--- config.mk ---
export PLATFORM = ihp-sg13g2
export DESIGN_NAME = norm_sched
export DESIGN_NICKNAME = d
export VERILOG_FILES = /design/src/rtl/norm_pkg.sv /design/src/rtl/norm_rr_arb.sv /design/src/rtl/norm_sched.sv
export SDC_FILE = /design/constraint.sdc
export NUM_CORES = 1
export LEC_CHECK = 0
export BUFFER_PORTS_ARGS = -buffer_cell sg13g2_buf_2
export CAP_MARGIN = 5
export CORE_ASPECT_RATIO = 0.6
export CORE_UTILIZATION = 50
export DETAILED_ROUTE_END_ITERATION = 6
export GPL_TIMING_DRIVEN = 0
export HOLD_SLACK_MARGIN = 0.08
export MAX_ROUTING_LAYER = Metal4
export PLACE_DENSITY = 0.75
export SLEW_MARGIN = 25
export SYNTH_ARGS = -nofsm -noshare
export SYNTH_HDL_FRONTEND = slang
export SYNTH_SLANG_ARGS = --single-unit
--- constraint.sdc ---
create_clock -name clk -period 2.6 [get_ports clk]
set_clock_uncertainty 0.15 [all_clocks]
set_input_delay 0.13 -clock clk [delete_from_list [all_inputs] [get_ports clk]]
set_output_delay 0.13 -clock clk [all_outputs]
set_load 0.005 [all_outputs]
--- src/rtl/norm_pkg.sv ---
// Shared types for the normalizer sequencer.
// Holds the FSM state encoding and the default mantissa width.
package norm_pkg;

    localparam int NORM_N = 8;

    typedef enum logic [1:0] {
        IDLE  = 2'd0,
        SHIFT = 2'd1,
        DONE  = 2'd2
    } state_t;

endpackage

--- src/rtl/norm_rr_arb.sv ---
// REQ-way round-robin arbiter: grants the first set request at or after ptr.
// Ports: req (requests), ptr (start index), en, gnt (one-hot), gnt_idx.
module norm_rr_arb #(
    parameter int REQ = 4,
    parameter int IDW = $clog2(REQ)
) (
    input  logic [REQ-1:0] req,
    input  logic [IDW-1:0] ptr,
    input  logic           en,
    output logic [REQ-1:0] gnt,
    output logic [IDW-1:0] gnt_idx
);

    logic           found;
    logic [IDW-1:0] idx;

    // REQ is a power of two, so IDW-bit addition wraps the scan for free.
    always_comb begin
        gnt     = '0;
        gnt_idx = '0;
        found   = 1'b0;
        idx     = '0;
        for (int i = 0; i < REQ; i++) begin
            idx = ptr + IDW'(i);
            if (en && !found && req[idx]) begin
                found    = 1'b1;
                gnt[idx] = 1'b1;
                gnt_idx  = idx;
            end
        end
    end

endmodule

--- src/rtl/norm_sched.sv ---
// Shares one iterative left-shift normalizer among REQ lanes (round-robin).
// Ports: req_valid/req_data/req_ready in, out_valid/out_ready/out_id/norm/e/zero out.
import norm_pkg::*;

module norm_sched #(
    parameter int N   = NORM_N,
    parameter int REQ = 4,
    parameter int IDW = $clog2(REQ)
) (
    input  logic           clk,
    input  logic           rst,
    input  logic [REQ-1:0] req_valid,
    input  logic [REQ*N-1:0] req_data,
    output logic [REQ-1:0] req_ready,
    output logic           out_valid,
    input  logic           out_ready,
    output logic [IDW-1:0] out_id,
    output logic [N-1:0]   out_norm,
    output logic [N-1:0]   out_e,
    output logic           out_zero
);

    state_t         state_q, state_d;
    logic [N-1:0]   sh_q, sh_d;
    logic [N-1:0]   cnt_q, cnt_d;
    logic [IDW-1:0] id_q, id_d;
    logic [IDW-1:0] rr_q, rr_d;
    logic           vld_q, vld_d;
    logic [N-1:0]   norm_q, norm_d;
    logic [N-1:0]   e_q, e_d;
    logic           zero_q, zero_d;

    logic [REQ-1:0] gnt;
    logic [IDW-1:0] gnt_idx;
    logic [N-1:0]   sel_data;
    logic           arb_en;

    // Reset also masks the grant so req_ready reads 0 while rst is high.
    assign arb_en = (state_q == IDLE) && !rst;

    norm_rr_arb #(
        .REQ (REQ),
        .IDW (IDW)
    ) u_arb (
        .req     (req_valid),
        .ptr     (rr_q),
        .en      (arb_en),
        .gnt     (gnt),
        .gnt_idx (gnt_idx)
    );

    always_comb begin
        sel_data = '0;
        for (int i = 0; i < REQ; i++) begin
            if (gnt[i]) sel_data = req_data[i*N +: N];
        end
    end

    always_ff @(posedge clk) begin
        if (rst) begin
            state_q <= IDLE;
            sh_q    <= '0;
            cnt_q   <= '0;
            id_q    <= '0;
            rr_q    <= '0;
            vld_q   <= 1'b0;
            norm_q  <= '0;
            e_q     <= '0;
            zero_q  <= 1'b0;
        end else begin
            state_q <= state_d;
            sh_q    <= sh_d;
            cnt_q   <= cnt_d;
            id_q    <= id_d;
            rr_q    <= rr_d;
            vld_q   <= vld_d;
            norm_q  <= norm_d;
            e_q     <= e_d;
            zero_q  <= zero_d;
        end
    end

    always_comb begin
        state_d = state_q;
        unique case (state_q)
            IDLE:    if (|gnt) state_d = SHIFT;
            SHIFT:   if (sh_q == '0 || sh_q[N-1]) state_d = DONE;
            DONE:    if (vld_q && out_ready) state_d = IDLE;
            default: state_d = IDLE;
        endcase
    end

    // Result registers load on the SHIFT->DONE edge, so DONE outputs
    // come straight from flops and hold under backpressure.
    always_comb begin
        sh_d   = sh_q;
        cnt_d  = cnt_q;
        id_d   = id_q;
        rr_d   = rr_q;
        vld_d  = vld_q;
        norm_d = norm_q;
        e_d    = e_q;
        zero_d = zero_q;
        unique case (state_q)
            IDLE: begin
                if (|gnt) begin
                    sh_d  = sel_data;
                    cnt_d = '0;
                    id_d  = gnt_idx;
                    rr_d  = gnt_idx + IDW'(1);
                end
            end
            SHIFT: begin
                if (sh_q == '0) begin
                    vld_d  = 1'b1;
                    norm_d = '0;
                    e_d    = '0;
                    zero_d = 1'b1;
                end else if (sh_q[N-1]) begin
                    vld_d  = 1'b1;
                    norm_d = sh_q;
                    e_d    = ~cnt_q + N'(1);
                    zero_d = 1'b0;
                end else begin
                    sh_d  = sh_q << 1;
                    cnt_d = cnt_q + N'(1);
                end
            end
            DONE: begin
                if (vld_q && out_ready) vld_d = 1'b0;
            end
            default: ;
        endcase
    end

    assign req_ready = gnt;
    assign out_valid = vld_q;
    assign out_id    = id_q;
    assign out_norm  = norm_q;
    assign out_e     = e_q;
    assign out_zero  = zero_q;

endmodule

--- ihp-sg13g2_excerpts/config.mk ---
# Excerpt of ihp-sg13g2/config.mk
# A value set with ?= is a default, which the design's own settings replace.
export DONT_USE_CELLS += \
sg13g2_lgcp_1 \
sg13g2_sighold \
sg13g2_slgcp_1 \
sg13g2_dfrbp_2
export CORE_MARGIN ?= 17.5
export PLACE_DENSITY ?= 0.65
export MIN_ROUTING_LAYER    ?= Metal2
export MAX_ROUTING_LAYER    ?= Metal5
--- ihp-sg13g2_excerpts/tech.lef ---
# Excerpt of ihp-sg13g2/lef/sg13g2_tech.lef
LAYER Metal1
  TYPE ROUTING ;
  DIRECTION HORIZONTAL ;
  PITCH 0.42 ;
  WIDTH 0.16 ;
END Metal1
LAYER Metal2
  TYPE ROUTING ;
  DIRECTION VERTICAL ;
  PITCH 0.48 ;
  WIDTH 0.20 ;
END Metal2
LAYER Metal3
  TYPE ROUTING ;
  DIRECTION HORIZONTAL ;
  PITCH 0.42 ;
  WIDTH 0.20 ;
END Metal3
LAYER Metal4
  TYPE ROUTING ;
  DIRECTION VERTICAL ;
  PITCH 0.48 ;
  WIDTH 0.20 ;
END Metal4
LAYER Metal5
  TYPE ROUTING ;
  DIRECTION HORIZONTAL ;
  PITCH 0.42 ;
  WIDTH 0.20 ;
END Metal5
# Excerpt of ihp-sg13g2/lef/sg13g2_stdcell.lef
SITE CoreSite
  CLASS CORE ;
  SIZE 0.48 BY 3.78 ;
END CoreSite
--- ihp-sg13g2_excerpts/setRC.tcl ---
# Excerpt of ihp-sg13g2/setRC.tcl
# kohm/um and pF/um, for estimates until the routed wires are extracted.
set_layer_rc -layer Metal2 -resistance 2.53519E-03 -capacitance 1.69121E-04
set_layer_rc -layer Metal3 -resistance 1.54329E-03 -capacitance 1.82832E-04
set_layer_rc -layer Metal4 -resistance 6.31424E-04 -capacitance 1.66454E-04
set_layer_rc -layer Metal5 -resistance 6.84051E-04 -capacitance 8.57431E-05
set_wire_rc -signal -resistance 2.07259E-03 -capacitance 1.73072E-04
set_wire_rc -clock -resistance 2.48603E-03 -capacitance 1.44812E-04
--- ihp-sg13g2_excerpts/cells.lib ---
/* An excerpt, not the whole library; the values are those that the flow read. Cells: for some kinds
   of gate, the type with the most total area after synthesis of the first run. Some cells of the
   worst setup path after layout of the first run are included. Some of that path's arcs have their
   delay table, with only the index points near the path's slews and loads. Where several tables fit
   an arc's edges, the slowest sets its delay; tables that set no delay on this path are left out.
   Other cells, attributes and tables are omitted. */
/* ihp-sg13g2/lib/sg13g2_stdcell_typ_1p20V_25C.lib */
library (sg13g2_stdcell_typ_1p20V_25C) {
  delay_model : table_lookup;
  capacitive_load_unit (1,pf);
  leakage_power_unit : "1pW";
  time_unit : "1ns";
  voltage_unit : "1V";
  input_threshold_pct_fall : 50;
  input_threshold_pct_rise : 50;
  nom_temperature : 25;
  nom_voltage : 1.2;
  output_threshold_pct_fall : 50;
  output_threshold_pct_rise : 50;
  slew_lower_threshold_pct_fall : 20;
  slew_lower_threshold_pct_rise : 20;
  slew_upper_threshold_pct_fall : 80;
  slew_upper_threshold_pct_rise : 80;
  operating_conditions (sg13g2_stdcell_typ_1p20V_25C) {
    process : 1;
    temperature : 25;
    voltage : 1.2;
  }
  lu_table_template (TIMING_DELAY_7x7ds1) {
    variable_1 : input_net_transition;
    variable_2 : total_output_net_capacitance;
  }
  cell (sg13g2_a21oi_1) {
    area : 9.072;
    cell_leakage_power : 114.477;
    pin (Y) {
      direction : "output";
      function : "!((A1*A2)+B1)";
    }
    pin (A1) {
      direction : "input";
      capacitance : 0.00301392;
    }
    pin (A2) {
      direction : "input";
      capacitance : 0.00304949;
    }
    pin (B1) {
      direction : "input";
      capacitance : 0.00287829;
    }
  }
  cell (sg13g2_a221oi_1) {
    area : 14.5152;
    pin (Y) {
      direction : "output";
      function : "!((A1*A2)+(B1*B2)+C1)";
      timing () {
        related_pin : "C1";
        timing_sense : negative_unate;
        timing_type : combinational;
        when : "(!A1 * !A2 * B1 * !B2)";
        cell_rise (TIMING_DELAY_7x7ds1) {
          index_1 ("0.0186, 0.0966");
          index_2 ("0.001, 0.0234, 0.039");
          values ( \
            "0.0608354, 0.227885, 0.341697", \
            "0.0892334, 0.26018, 0.37449" \
          );
        }
      }
    }
    pin (A1) {
      direction : "input";
      capacitance : 0.00296655;
    }
    pin (A2) {
      direction : "input";
      capacitance : 0.00300247;
    }
    pin (B1) {
      direction : "input";
      capacitance : 0.00292453;
    }
    pin (B2) {
      direction : "input";
      capacitance : 0.00302059;
    }
    pin (C1) {
      direction : "input";
      capacitance : 0.0028559;
    }
  }
  cell (sg13g2_dfrbpq_1) {
    area : 48.9888;
    cell_leakage_power : 510.516;
    pin (Q) {
      direction : "output";
      function : "IQ";
      timing () {
        related_pin : "CLK";
        timing_sense : non_unate;
        timing_type : rising_edge;
        cell_rise (TIMING_DELAY_7x7ds1) {
          index_1 ("0.0186, 0.0966, 0.174");
          index_2 ("0.001, 0.0234");
          values ( \
            "0.156312, 0.221556", \
            "0.193883, 0.259702", \
            "0.219552, 0.28525" \
          );
        }
      }
    }
    pin (CLK) {
      direction : "input";
      capacitance : 0.00276968;
    }
    pin (D) {
      direction : "input";
      capacitance : 0.00141962;
    }
    pin (RESET_B) {
      direction : "input";
      capacitance : 0.00508666;
    }
    ff (IQ,IQN) {
      clear : "RESET_B'";
      clocked_on : "CLK";
      next_state : "D";
    }
  }
  cell (sg13g2_dlygate4sd3_1) {
    area : 16.3296;
    pin (X) {
      direction : "output";
      function : "A";
      timing () {
        related_pin : "A";
        timing_sense : positive_unate;
        timing_type : combinational;
        cell_rise (TIMING_DELAY_7x7ds1) {
          index_1 ("0.0966, 0.174");
          index_2 ("0.001, 0.0234, 0.039");
          values ( \
            "0.385669, 0.463611, 0.508373", \
            "0.415674, 0.493533, 0.53849" \
          );
        }
      }
    }
    pin (A) {
      direction : "input";
      capacitance : 0.00150175;
    }
  }
  cell (sg13g2_nor2_1) {
    area : 7.2576;
    pin (Y) {
      direction : "output";
      function : "!(A+B)";
      timing () {
        related_pin : "A";
        timing_sense : negative_unate;
        timing_type : combinational;
        cell_fall (TIMING_DELAY_7x7ds1) {
          index_1 ("0.0186, 0.0966, 0.174");
          index_2 ("0.001, 0.0234");
          values ( \
            "0.025147, 0.0766595", \
            "0.0514367, 0.123247", \
            "0.0665129, 0.158645" \
          );
        }
      }
    }
    pin (A) {
      direction : "input";
      capacitance : 0.00304068;
    }
    pin (B) {
      direction : "input";
      capacitance : 0.00291906;
    }
  }
  cell (sg13g2_nor3_1) {
    area : 9.072;
    cell_leakage_power : 95.0841;
    pin (Y) {
      direction : "output";
      function : "!(A+B+C)";
    }
    pin (A) {
      direction : "input";
      capacitance : 0.00301098;
    }
    pin (B) {
      direction : "input";
      capacitance : 0.00302226;
    }
    pin (C) {
      direction : "input";
      capacitance : 0.00289876;
    }
  }
  cell (sg13g2_o21ai_1) {
    area : 9.072;
    pin (Y) {
      direction : "output";
      function : "!((A1+A2)*B1)";
      timing () {
        related_pin : "A2";
        timing_sense : negative_unate;
        timing_type : combinational;
        cell_fall (TIMING_DELAY_7x7ds1) {
          index_1 ("0.0186, 0.0966");
          index_2 ("0.001, 0.0234");
          values ( \
            "0.0393224, 0.133673", \
            "0.0625656, 0.168741" \
          );
        }
      }
    }
    pin (A1) {
      direction : "input";
      capacitance : 0.00337155;
    }
    pin (A2) {
      direction : "input";
      capacitance : 0.0033406;
    }
    pin (B1) {
      direction : "input";
      capacitance : 0.00320963;
    }
  }
}
# Use of the excerpt's cells after synthesis of the first run
[synth_cells_by_type] cell="dfrbpq_1" n=40 area_um2=1959.6
[synth_cells_by_type] cell="a21oi_1" n=32 area_um2=290.3
[synth_cells_by_type] cell="nor3_1" n=28 area_um2=254.0
[synth_cells_by_type] cell="a221oi_1" n=16 area_um2=232.2
[synth_cells_by_type] cell="nor2_1" n=22 area_um2=159.7
[synth_cells_by_type] cell="o21ai_1" n=15 area_um2=136.1
[synth_cells_by_type] cell="types not in the excerpt (28)" n=171 area_um2=1668.6
[synth_cells_by_type] cell="total" n=324 area_um2=4700.5

# Worst setup path after layout of the first run, arc by arc
# Extracted parasitics: loads include the wires, and delays are computed at the effective capacitance, not at the whole load.
[layout_path_start] path_type="register to register" launch_clk_at_ns=0.2250
[layout_arcs] cell="dfrbpq_1" pins="CLK->Q" edges="rise->rise" input_wire_delay_ns=0.0000 in_slew_ns=0.0404 output_load_pF=0.0168 arc_delay_ns=0.2129
[layout_arcs] cell="buf_2" pins="A->X" edges="rise->rise" input_wire_delay_ns=0.0001 in_slew_ns=0.0762 output_load_pF=0.0150 arc_delay_ns=0.1053
[layout_arcs] cell="buf_1" pins="A->X" edges="rise->rise" input_wire_delay_ns=0.0001 in_slew_ns=0.0426 output_load_pF=0.0363 arc_delay_ns=0.1615
[layout_arcs] cell="nor2_1" pins="A->Y" edges="rise->fall" input_wire_delay_ns=0.0003 in_slew_ns=0.1531 output_load_pF=0.0034 arc_delay_ns=0.0719
[layout_arcs] cell="a221oi_1" pins="C1->Y" edges="fall->rise" input_wire_delay_ns=0.0000 in_slew_ns=0.0459 output_load_pF=0.0098 arc_delay_ns=0.1369
[layout_arcs] cell="buf_1" pins="A->X" edges="rise->rise" input_wire_delay_ns=0.0001 in_slew_ns=0.1840 output_load_pF=0.0075 arc_delay_ns=0.1251
[layout_arcs] cell="buf_1" pins="A->X" edges="rise->rise" input_wire_delay_ns=0.0000 in_slew_ns=0.0444 output_load_pF=0.0323 arc_delay_ns=0.1511
[layout_arcs] cell="nor3_1" pins="C->Y" edges="rise->fall" input_wire_delay_ns=0.0001 in_slew_ns=0.1371 output_load_pF=0.0037 arc_delay_ns=0.0640
[layout_arcs] cell="a221oi_1" pins="C1->Y" edges="fall->rise" input_wire_delay_ns=0.0000 in_slew_ns=0.0514 output_load_pF=0.0029 arc_delay_ns=0.0868
[layout_arcs] cell="dlygate4sd3_1" pins="A->X" edges="rise->rise" input_wire_delay_ns=0.0000 in_slew_ns=0.1052 output_load_pF=0.0044 arc_delay_ns=0.4009
[layout_arcs] cell="o21ai_1" pins="A2->Y" edges="rise->fall" input_wire_delay_ns=0.0000 in_slew_ns=0.0395 output_load_pF=0.0025 arc_delay_ns=0.0519
[layout_arcs] cell="dlygate4sd3_1" pins="A->X" edges="fall->fall" input_wire_delay_ns=0.0000 in_slew_ns=0.0476 output_load_pF=0.0028 arc_delay_ns=0.3811
[layout_capture] t_arrival_ns=2.1753 t_required_ns=2.5590 path_slack_ns=0.3838

==> results of run 1 <==
## worst min path at each step
| stage | end | startpoint | slack, ns |
|---|---|---|---|
| floorplan | out_zero$_SDFFE_PP0P_ | out_zero$_SDFFE_PP0P_ | 0.12 |
| global placement | out_zero$_SDFFE_PP0P_ | out_zero$_SDFFE_PP0P_ | 0.14 |
| detailed placement | out_norm[0]$_SDFFE_PP0P_ | out_norm[0]$_SDFFE_PP0P_ | 0.14 |
| CTS | sh_q[3]$_SDFFE_PP0P_ | req_data[11] | 0.08 |
| global route | sh_q[3]$_SDFFE_PP0P_ | req_data[11] | 0.11 |
| finish | sh_q[6]$_SDFFE_PP0P_ | req_data[22] | 0.09 |
## synthesized netlist by cell type
library cell,number,share of area
nand3_1,14,0.027
xor2_1,1,0.0031
dfrbpq_1,40,0.42
and2_1,20,0.039
tiehi,1,0.0015
buf_2,7,0.014
or3_1,1,0.0027
nand4_1,4,0.0093
a21o_1,4,0.011
buf_8,3,0.015
buf_4,2,0.0062
buf_1,12,0.019
nand2b_1,7,0.014
nand2_1,29,0.045
a221oi_1,16,0.049
nor2b_2,1,0.0027
nor3_1,28,0.054
a21oi_2,2,0.0062
nor2_1,22,0.034
nor2_2,3,0.0069
nand2_2,1,0.0023
nor4_1,7,0.016
inv_1,19,0.022
nand3b_1,1,0.0027
buf_16,1,0.0097
o21ai_1,15,0.029
or4_1,2,0.0062
nor2b_1,2,0.0039
a22oi_1,17,0.039
a21oi_1,32,0.062
nor4_2,2,0.0093
xnor2_1,4,0.012
or2_1,2,0.0039
nor3_2,2,0.0069
## final cells by class
| class | instances | area [um2] | share of cell area |
|---|---|---|---|
| Timing Repair Buffer | 99 | 958 | 0.158 |
| Inverter | 19 | 103 | 0.0170 |
| Clock buffer | 9 | 131 | 0.0215 |
| Multi-Input combinational cell | 239 | 2340 | 0.385 |
| Buffer | 25 | 296 | 0.0487 |
| Sequential cell | 40 | 1960 | 0.323 |
| Tie cell | 40 | 290 | 0.0478 |
## metal layers
layer / part of all wire / global-route usage / vias to the layer above
Metal1: - / - / 1442
Metal2: 0.46 / 0.195 / 1259
Metal3: 0.51 / 0.164 / 75
Metal4: 0.031 / 0.00183 / 0
Metal5: 0 / - / -
## critical path, delay by kind of cell, from the launching register on
kind | cells | cell delay [ns]
AND/OR/NAND/NOR | 2 | 0.13
AO/OA/AOI/OAI | 3 | 0.28
flip-flops | 1 | 0.21
buffers and inverters | 6 | 1.33
## power by group through the flow
stage               clock network (mW)  logic (mW)  registers, mW
detailed placement                   0       0.859           1.05
finish                           0.260       0.915           1.04
floorplan                            0       0.596           1.03
global route                     0.291       0.998           1.05
CTS                              0.268       0.894           1.04
global placement                     0       0.794           1.04
## cell families (layout without fill, tap and decap cells)
logic type | after synthesis | count (layout)
buffers and inverters | 44 | 152
XOR/XNOR | 5 | 5
flip-flops | 40 | 40
other | 1 | 40
AO/OA/AOI/OAI | 86 | 86
AND/OR/NAND/NOR | 148 | 148
## registers in the layout (all words and copies together), names as in the netlist
| signal | count |
|---|---|
| cnt_q | 8 |
| out_e | 8 |
| out_norm | 8 |
| sh_q | 8 |
| out_id | 2 |
| rr_q | 2 |
| state_q | 2 |
| out_valid | 1 |
| out_zero | 1 |
## per-stage QoR
stage	worst slack (ns)	power, mW
2_1_floorplan	1.43	1.62
3_3_place_gp	1.24	1.84
3_5_place_dp	1.00	1.91
4_1_cts	0.419	2.20
5_1_grt	0.271	2.33
6_report	0.384	2.21
## what timing repair did
action                                  in CTS  in global routing
hold buffers                                14                  0
endpoints found under the setup margin       0                  0
hold endpoints to repair                    15                  0
setup buffers                                0                  0
==> reports/results.ini, run 1 <==
[cells_and_area]
diodes = 0
finalCoreUtilization = 0.678
drive_gt1_frac = 0.202
syn2layout_area_growth_pct = 29.2
fill_cells = 479
nNetsFinal = 512
instances_no_fill = 471
final_cell_mix = buf_2 (69), dfrbpq_1 (40), tiehi (40)
final_area_um2 = 6070
layout_commonest_cell = buf_2

[critical_path]
critPathLaunch = rr_q[1]$_SDFFE_PP0P_
crit_type = flop to flop
cp.arrival_ns = 2.18
regToRegSetupSlack_ns = 0.38
crit-reg2reg-launch = rr_q[1]$_SDFFE_PP0P_
cp-start-kind = flop
crit_path_end = sh_q[7]$_SDFFE_PP0P_
critPathMaxFanout = 8
required_ns = 2.56
crit_chain = buf_2 > buf_1 > nor2_1 > a221oi_1 > buf_1 > buf_1 > nor3_1 > a221oi_1 > dlygate4sd3_1 > o21ai_1 > dlygate4sd3_1
crit_path_top_delay_cell = dlygate4sd3_1
crit_path_frequent_cell = buf_1
rr_worst_depth = 11
cp-end-kind = flop
slowest_delay_ns = 0.40
r2r-end = sh_q[7]$_SDFFE_PP0P_

[synthesis]
synthCells = 324
syn_area_per_cell_um2 = 14.5
muxShareOfSynthArea = 0
seq_area_frac_synth = 0.417
synth_xor_area_frac = 0.0154
synthDistinctLibCells = 34
synth_area_um2 = 4700
synth_comb_area_leader = simple AND/OR/NAND/NOR gates
ys_ff_latch = 40
synth-compound-area-share = 0.196
ys_warn_count = 1
yosys.area_share.simple = 0.285

[routing]
drt_first_pass_iters = 4
wl_per_cell_um = 24.1
drc_errors = 0
metal3_length_um = 5790
routedLengthmetal2_um = 5210
wirelength_um = 11300
dr_wl_metal4_um = 349
drt_iter0_drc = 205
vias = 2776
vias_per_cell = 5.89
ant_nets = 0

[sta]
clock.fmax_mhz = 451
maxSlewViolCount = 0
setup_viol = 0
whs_ns = 0.0909
finalHoldViolCount = 0
drv_fanout = 0
worst_slew_pin_slew_ns = 0.300
finalCritPeriodShare = 0.852
rsz0062_at_grt = false
period_needed_ns = 2.22
relSlewSlack = 0.880
finalSetupTns_ns = 0

[cts]
root_buffer = buf_4
clockBufferDepth = 2
cts_buffers = 9
h-tree-depth = 3
clk_pin_slew_ns = 0.04
cts_sinks = 40
worstSkewPairLatency_ns = 0.23
cts_tree = done
cts_resized = 0

[floorplanning]
ios = 63
core_um2 = 8960
fp-row-count = 19
start_util = 0.524
die_w_um = 160
tapCellCount = 0
dieArea_um2 = 17600
die_y_um = 110

[place]
placed_cell_area_um2 = 5710
io_buffers = 62
place_congestion = 0.696
place_inst = 448
dp_hpwl_um = 9200

[grt]
track_usage = 0.124
grt_pass1_vias = 2897
grt_start_max_net_pins = 9
antenna_found_initial = 0
overflow = 0
grt_pass1_wl_um = 18100

[power_and_ir_drop]
p_clk_frac = 0.118
power_frac_seq = 0.469
p_switching_mw = 0.734
p_leak_nw = 210
cellPowerDensity_nw_per_um2 = 364
switching_share = 0.332
vdd_drop_max_mv = 3.87
comb_power_share = 0.414
internal-power_mw = 1.48

[hold_path]
hold_path_depth = 4
hold_class = primary input to flop

[job]
drv_cap = 0

[outcome]
outcome = finished clean

No activity file was read; power rests on OpenSTA's default activity.
==> run 2, diff against run 1 <==
--- a/config.mk
+++ b/config.mk
@@ -14,6 +14,7 @@
 export HOLD_SLACK_MARGIN = 0.08
 export MAX_ROUTING_LAYER = Metal4
 export PLACE_DENSITY = 0.75
+export RECOVER_POWER = 100
 export SLEW_MARGIN = 25
 export SYNTH_ARGS = -nofsm -noshare
 export SYNTH_HDL_FRONTEND = slang
==> constraint.sdc (replaced) <==
create_clock -name clk -period 2.1 [get_ports clk]
set_clock_uncertainty 0.15 [all_clocks]
set_input_delay 0.105 -clock clk [delete_from_list [all_inputs] [get_ports clk]]
set_output_delay 0.105 -clock clk [all_outputs]
set_load 0.005 [all_outputs]
==> run 2 against run 1 <==
  * Wire length grew 1.9%
  * Sequential share of layout area down 0.24 points
  * Worst setup slack worse by 0.28 ns
  * Via count is 1.7% higher
  * Register-to-register slack worse by 0.28 ns
  * Global-route usage increased by 0.26 points
  * Non-clock buffer count increased by 8
  * Count of clock-buffer cells in the layout is the same
==> reports/results.ini, run 2 (synthesized netlist as in run 1, its figures left out) <==
[critical_path]
required_ns = 2.06
crit_path_top_delay_cell = dlygate4sd3_1
cp-start-kind = flop
cp-end-kind = flop
slowest_delay_ns = 0.43
critPathBufInv = 5
cpLargestDelayFamily = buffers and inverters
critPathMaxFanout = 8
crit_type = flop to flop
cp.arrival_ns = 1.95
crit_chain = buf_2 > buf_1 > nor2_1 > a221oi_1 > buf_1 > buf_1 > nor3_1 > a221oi_1 > a221oi_1 > dlygate4sd3_1

[routing]
drc_errors = 0
wirelength_um = 11600
wl_per_cell_um = 24.1
ant_nets = 0
vias_per_cell = 5.89
vias = 2822
drt_iter0_drc = 232
dr_wl_metal4_um = 487
drt_first_pass_iters = 4
metal3_length_um = 5820
routedLengthmetal2_um = 5250

[cts]
root_buffer = buf_4
cts_tree = done
cts_buffers = 9
cts_sinks = 40
h-tree-depth = 3
worstSkewPairLatency_ns = 0.22
postCtsSetupBuffers = 0
clk_pin_slew_ns = 0.04
clockBufferDepth = 2

[place]
place_inst = 448
dp_hpwl_um = 9200
place_congestion = 0.696
io_buffers = 62
dp_slack_ns = 0.505

[sta]
maxSlewViolCount = 0
finalSetupTns_ns = 0
clock.fmax_mhz = 501
period_needed_ns = 2.00
finalCritPeriodShare = 0.950
drv_fanout = 0
whs_ns = 0.105
rsz0062_at_grt = false
setup_viol = 0
worst_slew_pin_slew_ns = 0.382
setup_ws_ns = 0.104
finalHoldViolCount = 0
relSlewSlack = 0.848

[cells_and_area]
drive_gt1_frac = 0.142
syn2layout_area_growth_pct = 30.1
final_cell_mix = buf_1 (59), buf_2 (46), dfrbpq_1 (40), tiehi (40), a21oi_1 (32)
finalCoreUtilization = 0.683
layout_commonest_cell = buf_1
instances_no_fill = 479
nNetsFinal = 520
diodes = 0

[floorplanning]
die_w_um = 160
ios = 63
core_um2 = 8960
tapCellCount = 0
die_y_um = 110
fp-row-count = 19
start_util = 0.524
dieArea_um2 = 17600

[power_and_ir_drop]
cellPowerDensity_nw_per_um2 = 442
p_leak_nw = 206
vdd_drop_max_mv = 5.70

[outcome]
outcome = finished clean

[grt]
overflow = 0
track_usage = 0.127
grt_pass1_wl_um = 18500
antenna_found_initial = 0
grt_start_max_net_pins = 9
grt_pass1_vias = 2940

[hold_path]
hold_class = primary input to flop

[job]
drv_cap = 0

run 2: final cells by class:
cell class,count,area [um2]
tie,40,290
multi-input combinational,239,2330
fill,483,2840
inverter,19,103
buffer,25,258
sequential,40,1960
timing repair buffer,107,1050
clock buffer,9,131
run 2: timing repair:
action | in CTS | in global routing
resized for setup | 0 | 2
hold buffers | 22 | 0
endpoints found under the hold margin | 17 | 0
endpoints found under the setup margin | 0 | 3
run 2: final timing paths:
check | end | slack [ns] | cells past startpoint | from
max reg2reg | sh_q[0]$_SDFFE_PP0P_ | 0.10 | 10 | rr_q[1]$_SDFFE_PP0P_
max | sh_q[0]$_SDFFE_PP0P_ | 0.10 | 10 | rr_q[1]$_SDFFE_PP0P_
min | sh_q[3]$_SDFFE_PP0P_ | 0.11 | 5 | req_data[3]
min reg2reg | out_norm[0]$_SDFFE_PP0P_ | 0.14 | 2 | out_norm[0]$_SDFFE_PP0P_
run 2: stage by stage:
stage / cell area [um2] / total power [mW]
2_1_floorplan: 4980 / 2.01
3_3_place_gp: 5550 / 2.28
3_5_place_dp: 5710 / 2.36
4_1_cts: 6200 / 2.73
5_1_grt: 6120 / 2.86
6_report: 6120 / 2.70
run 2: worst register-to-register path: cells and delay by family, from the launching register on:
family / cells / stage delay, ns
and+or+nand+nor: 2 / 0.15
DFF: 1 / 0.21
buffers and inverters: 5 / 0.98
AOI/OAI and AO/OA: 3 / 0.38
run 2: metal layers:
layer | vias up | GRT usage | part of all wire
Metal3 | 82 | 0.165 | 0.50
Metal4 | 0 | 0.00183 | 0.042
Metal2 | 1279 | 0.202 | 0.45
Metal5 | - | - | 0
Metal1 | 1461 | - | -
run 2: report_power, final:
group | internal, mW | total [mW] | switching, mW
Clock | 0.157 | 0.320 | 0.163
Sequential | 1.21 | 1.28 | 0.0717
Combinational | 0.439 | 1.11 | 0.667
==> run 3, diff against run 2 <==
--- a/config.mk
+++ b/config.mk
@@ -15,6 +15,7 @@
 export MAX_ROUTING_LAYER = Metal4
 export PLACE_DENSITY = 0.75
 export RECOVER_POWER = 100
+export REMOVE_ABC_BUFFERS = 1
 export SLEW_MARGIN = 25
 export SYNTH_ARGS = -nofsm -noshare
 export SYNTH_HDL_FRONTEND = slang
==> run 3 against run 2 <==
  * Global-route usage down 0.38 points
  * Hold slack worse by 0.016 ns
  * Power down 3.5%
  * First-iteration DRC count down 28%
  * Count of clock-buffer cells in the layout is the same
  * Critical path type unchanged
  * Largest cell class unchanged
==> reports/results.ini, run 3 (synthesized netlist as in run 1, its figures left out) <==
[routing]
vias_per_cell = 5.82
drc_errors = 0
wirelength_um = 11100
wl_per_cell_um = 24.1
drt_first_pass_iters = 5
ant_nets = 0
vias = 2696
drt_iter0_drc = 166

[grt]
grtUsagemetal2 = 0.212
track_usage = 0.123
grt_pass1_wl_um = 18000
grt_start_max_net_pins = 9
grtUsagemetal4 = 0.00313
overflow = 0
antenna_found_initial = 0
grt.busiest_layer = Metal2
grt_pass1_vias = 2823
gr-usage-metal3 = 0.147

[cts]
worstSkewPairLatency_ns = 0.23
clk_pin_slew_ns = 0.04
root_buffer = buf_4
h-tree-depth = 3
cts.hold.buffers_added = 21
cts_resized = 0
cts_sinks = 40
cts_buffers = 9
postCtsSetupBuffers = 0
clockBufferDepth = 2
cts_tree = done

[sta]
setup_ws_ns = 0.158
drv_fanout = 0
worst_slew_pin_slew_ns = 0.407
maxSlewViolCount = 0
period_needed_ns = 1.94
relSlewSlack = 0.838
finalHoldViolCount = 0
setup_viol = 0
finalCritPeriodShare = 0.925
rsz0062_at_grt = false
clock.fmax_mhz = 515

[floorplanning]
fp-row-count = 19
die_w_um = 160
core_um2 = 8960
ios = 63
die_y_um = 110
start_util = 0.524
tapCellCount = 0
dieArea_um2 = 17600

[outcome]
outcome = finished clean

[critical_path]
r2r-end = sh_q[0]$_SDFFE_PP0P_
regToRegSetupSlack_ns = 0.16
crit_path_end = sh_q[0]$_SDFFE_PP0P_
crit_path_top_delay_cell = dlygate4sd3_1
cp-end-kind = flop
crit_type = flop to flop
critPathMaxFanout = 8
crit_chain = nor3_1 > buf_1 > buf_1 > and2_1 > a21oi_1 > a22oi_1 > a221oi_1 > dlygate4sd3_1
cpLargestDelayFamily = buffers and inverters
crit_path_frequent_cell = buf_1
cp.arrival_ns = 1.91
critPathBufInv = 3
cp_num_cells = 8
crit-reg2reg-launch = state_q[1]$_SDFFE_PP0P_
cp-start-kind = flop
slowest_delay_ns = 0.41
critPathLaunch = state_q[1]$_SDFFE_PP0P_
rr_worst_depth = 8
required_ns = 2.06

[hold_path]
hold_class = primary input to flop
hp-start = req_data[3]

[place]
dp_hpwl_um = 8780
io_buffers = 62
place_inst = 433
dp_slack_ns = 0.237
place_congestion = 0.633

[power_and_ir_drop]
p_leak_nw = 214
cellPowerDensity_nw_per_um2 = 442
vdd_drop_max_mv = 13.2

[cells_and_area]
layout_commonest_cell = buf_1
nNetsFinal = 504
fill_cells = 495
syn2layout_area_growth_pct = 25.5
final_cell_mix = buf_1 (55), dfrbpq_1 (40), tiehi (40), buf_2 (40), a21oi_1 (33)
drive_gt1_frac = 0.121
instances_no_fill = 463
diodes = 0

[job]
drv_cap = 0

[run 3: how the worst min path moves through the flow]
| stage | to | slack, ns | cells after the start |
|---|---|---|---|
| floorplan | cnt_q[6]$_SDFFE_PP0P_ | 0.008 | 1 |
| global placement | out_norm[4]$_SDFFE_PP0P_ | 0.14 | 2 |
| detailed placement | out_zero$_SDFFE_PP0P_ | 0.14 | 2 |
| CTS | sh_q[3]$_SDFFE_PP0P_ | 0.08 | 5 |
| global route | sh_q[3]$_SDFFE_PP0P_ | 0.10 | 5 |
| finish | sh_q[3]$_SDFFE_PP0P_ | 0.09 | 5 |
[run 3: routing by layer]
layer,up-vias,wire [um],share of wire
Metal1,1427,-,-
Metal2,1175,5510,0.49
Metal3,94,5080,0.46
Metal4,0,560,0.050
Metal5,-,0,0
[run 3: cell type report]
cell class	instances	area [um2]	area share
multi-input cells	239	2310	0.392
tie cells	40	290	0.0492
repair buffers	116	1100	0.187
inverters	19	103	0.0175
flip-flops and latches	40	1960	0.332
clock buffers	9	131	0.0221
[run 3: per-stage QoR]
| step | hold WS, ns | TNS (ns) | instance area (um2) | power (mW) | util |
|---|---|---|---|---|---|
| floorplan | 0.00772 | 0 | 4690 | 1.88 | - |
| global placement | 0.138 | -14.27 | 5250 | 2.14 | 0.586 |
| detailed placement | 0.139 | 0 | 5490 | 2.25 | 0.613 |
| CTS | 0.0825 | 0 | 5960 | 2.63 | 0.665 |
| global route | 0.100 | 0 | 5900 | 2.77 | 0.658 |
| finish | 0.0888 | 0 | 5900 | 2.61 | 0.658 |
[run 3: tightest hold or removal path: stages]
cell and delay (ns):
buf_2 0.06, nand2_1 0.03, nor3_1 0.03, nor4_1 0.12, a21oi_1 0.09
[run 3: report_power, final]
| group | total, mW | switching (mW) | internal, mW |
|---|---|---|---|
| clock network | 0.324 | 0.167 | 0.157 |
| logic | 1.02 | 0.645 | 0.371 |
| registers | 1.27 | 0.0634 | 1.21 |
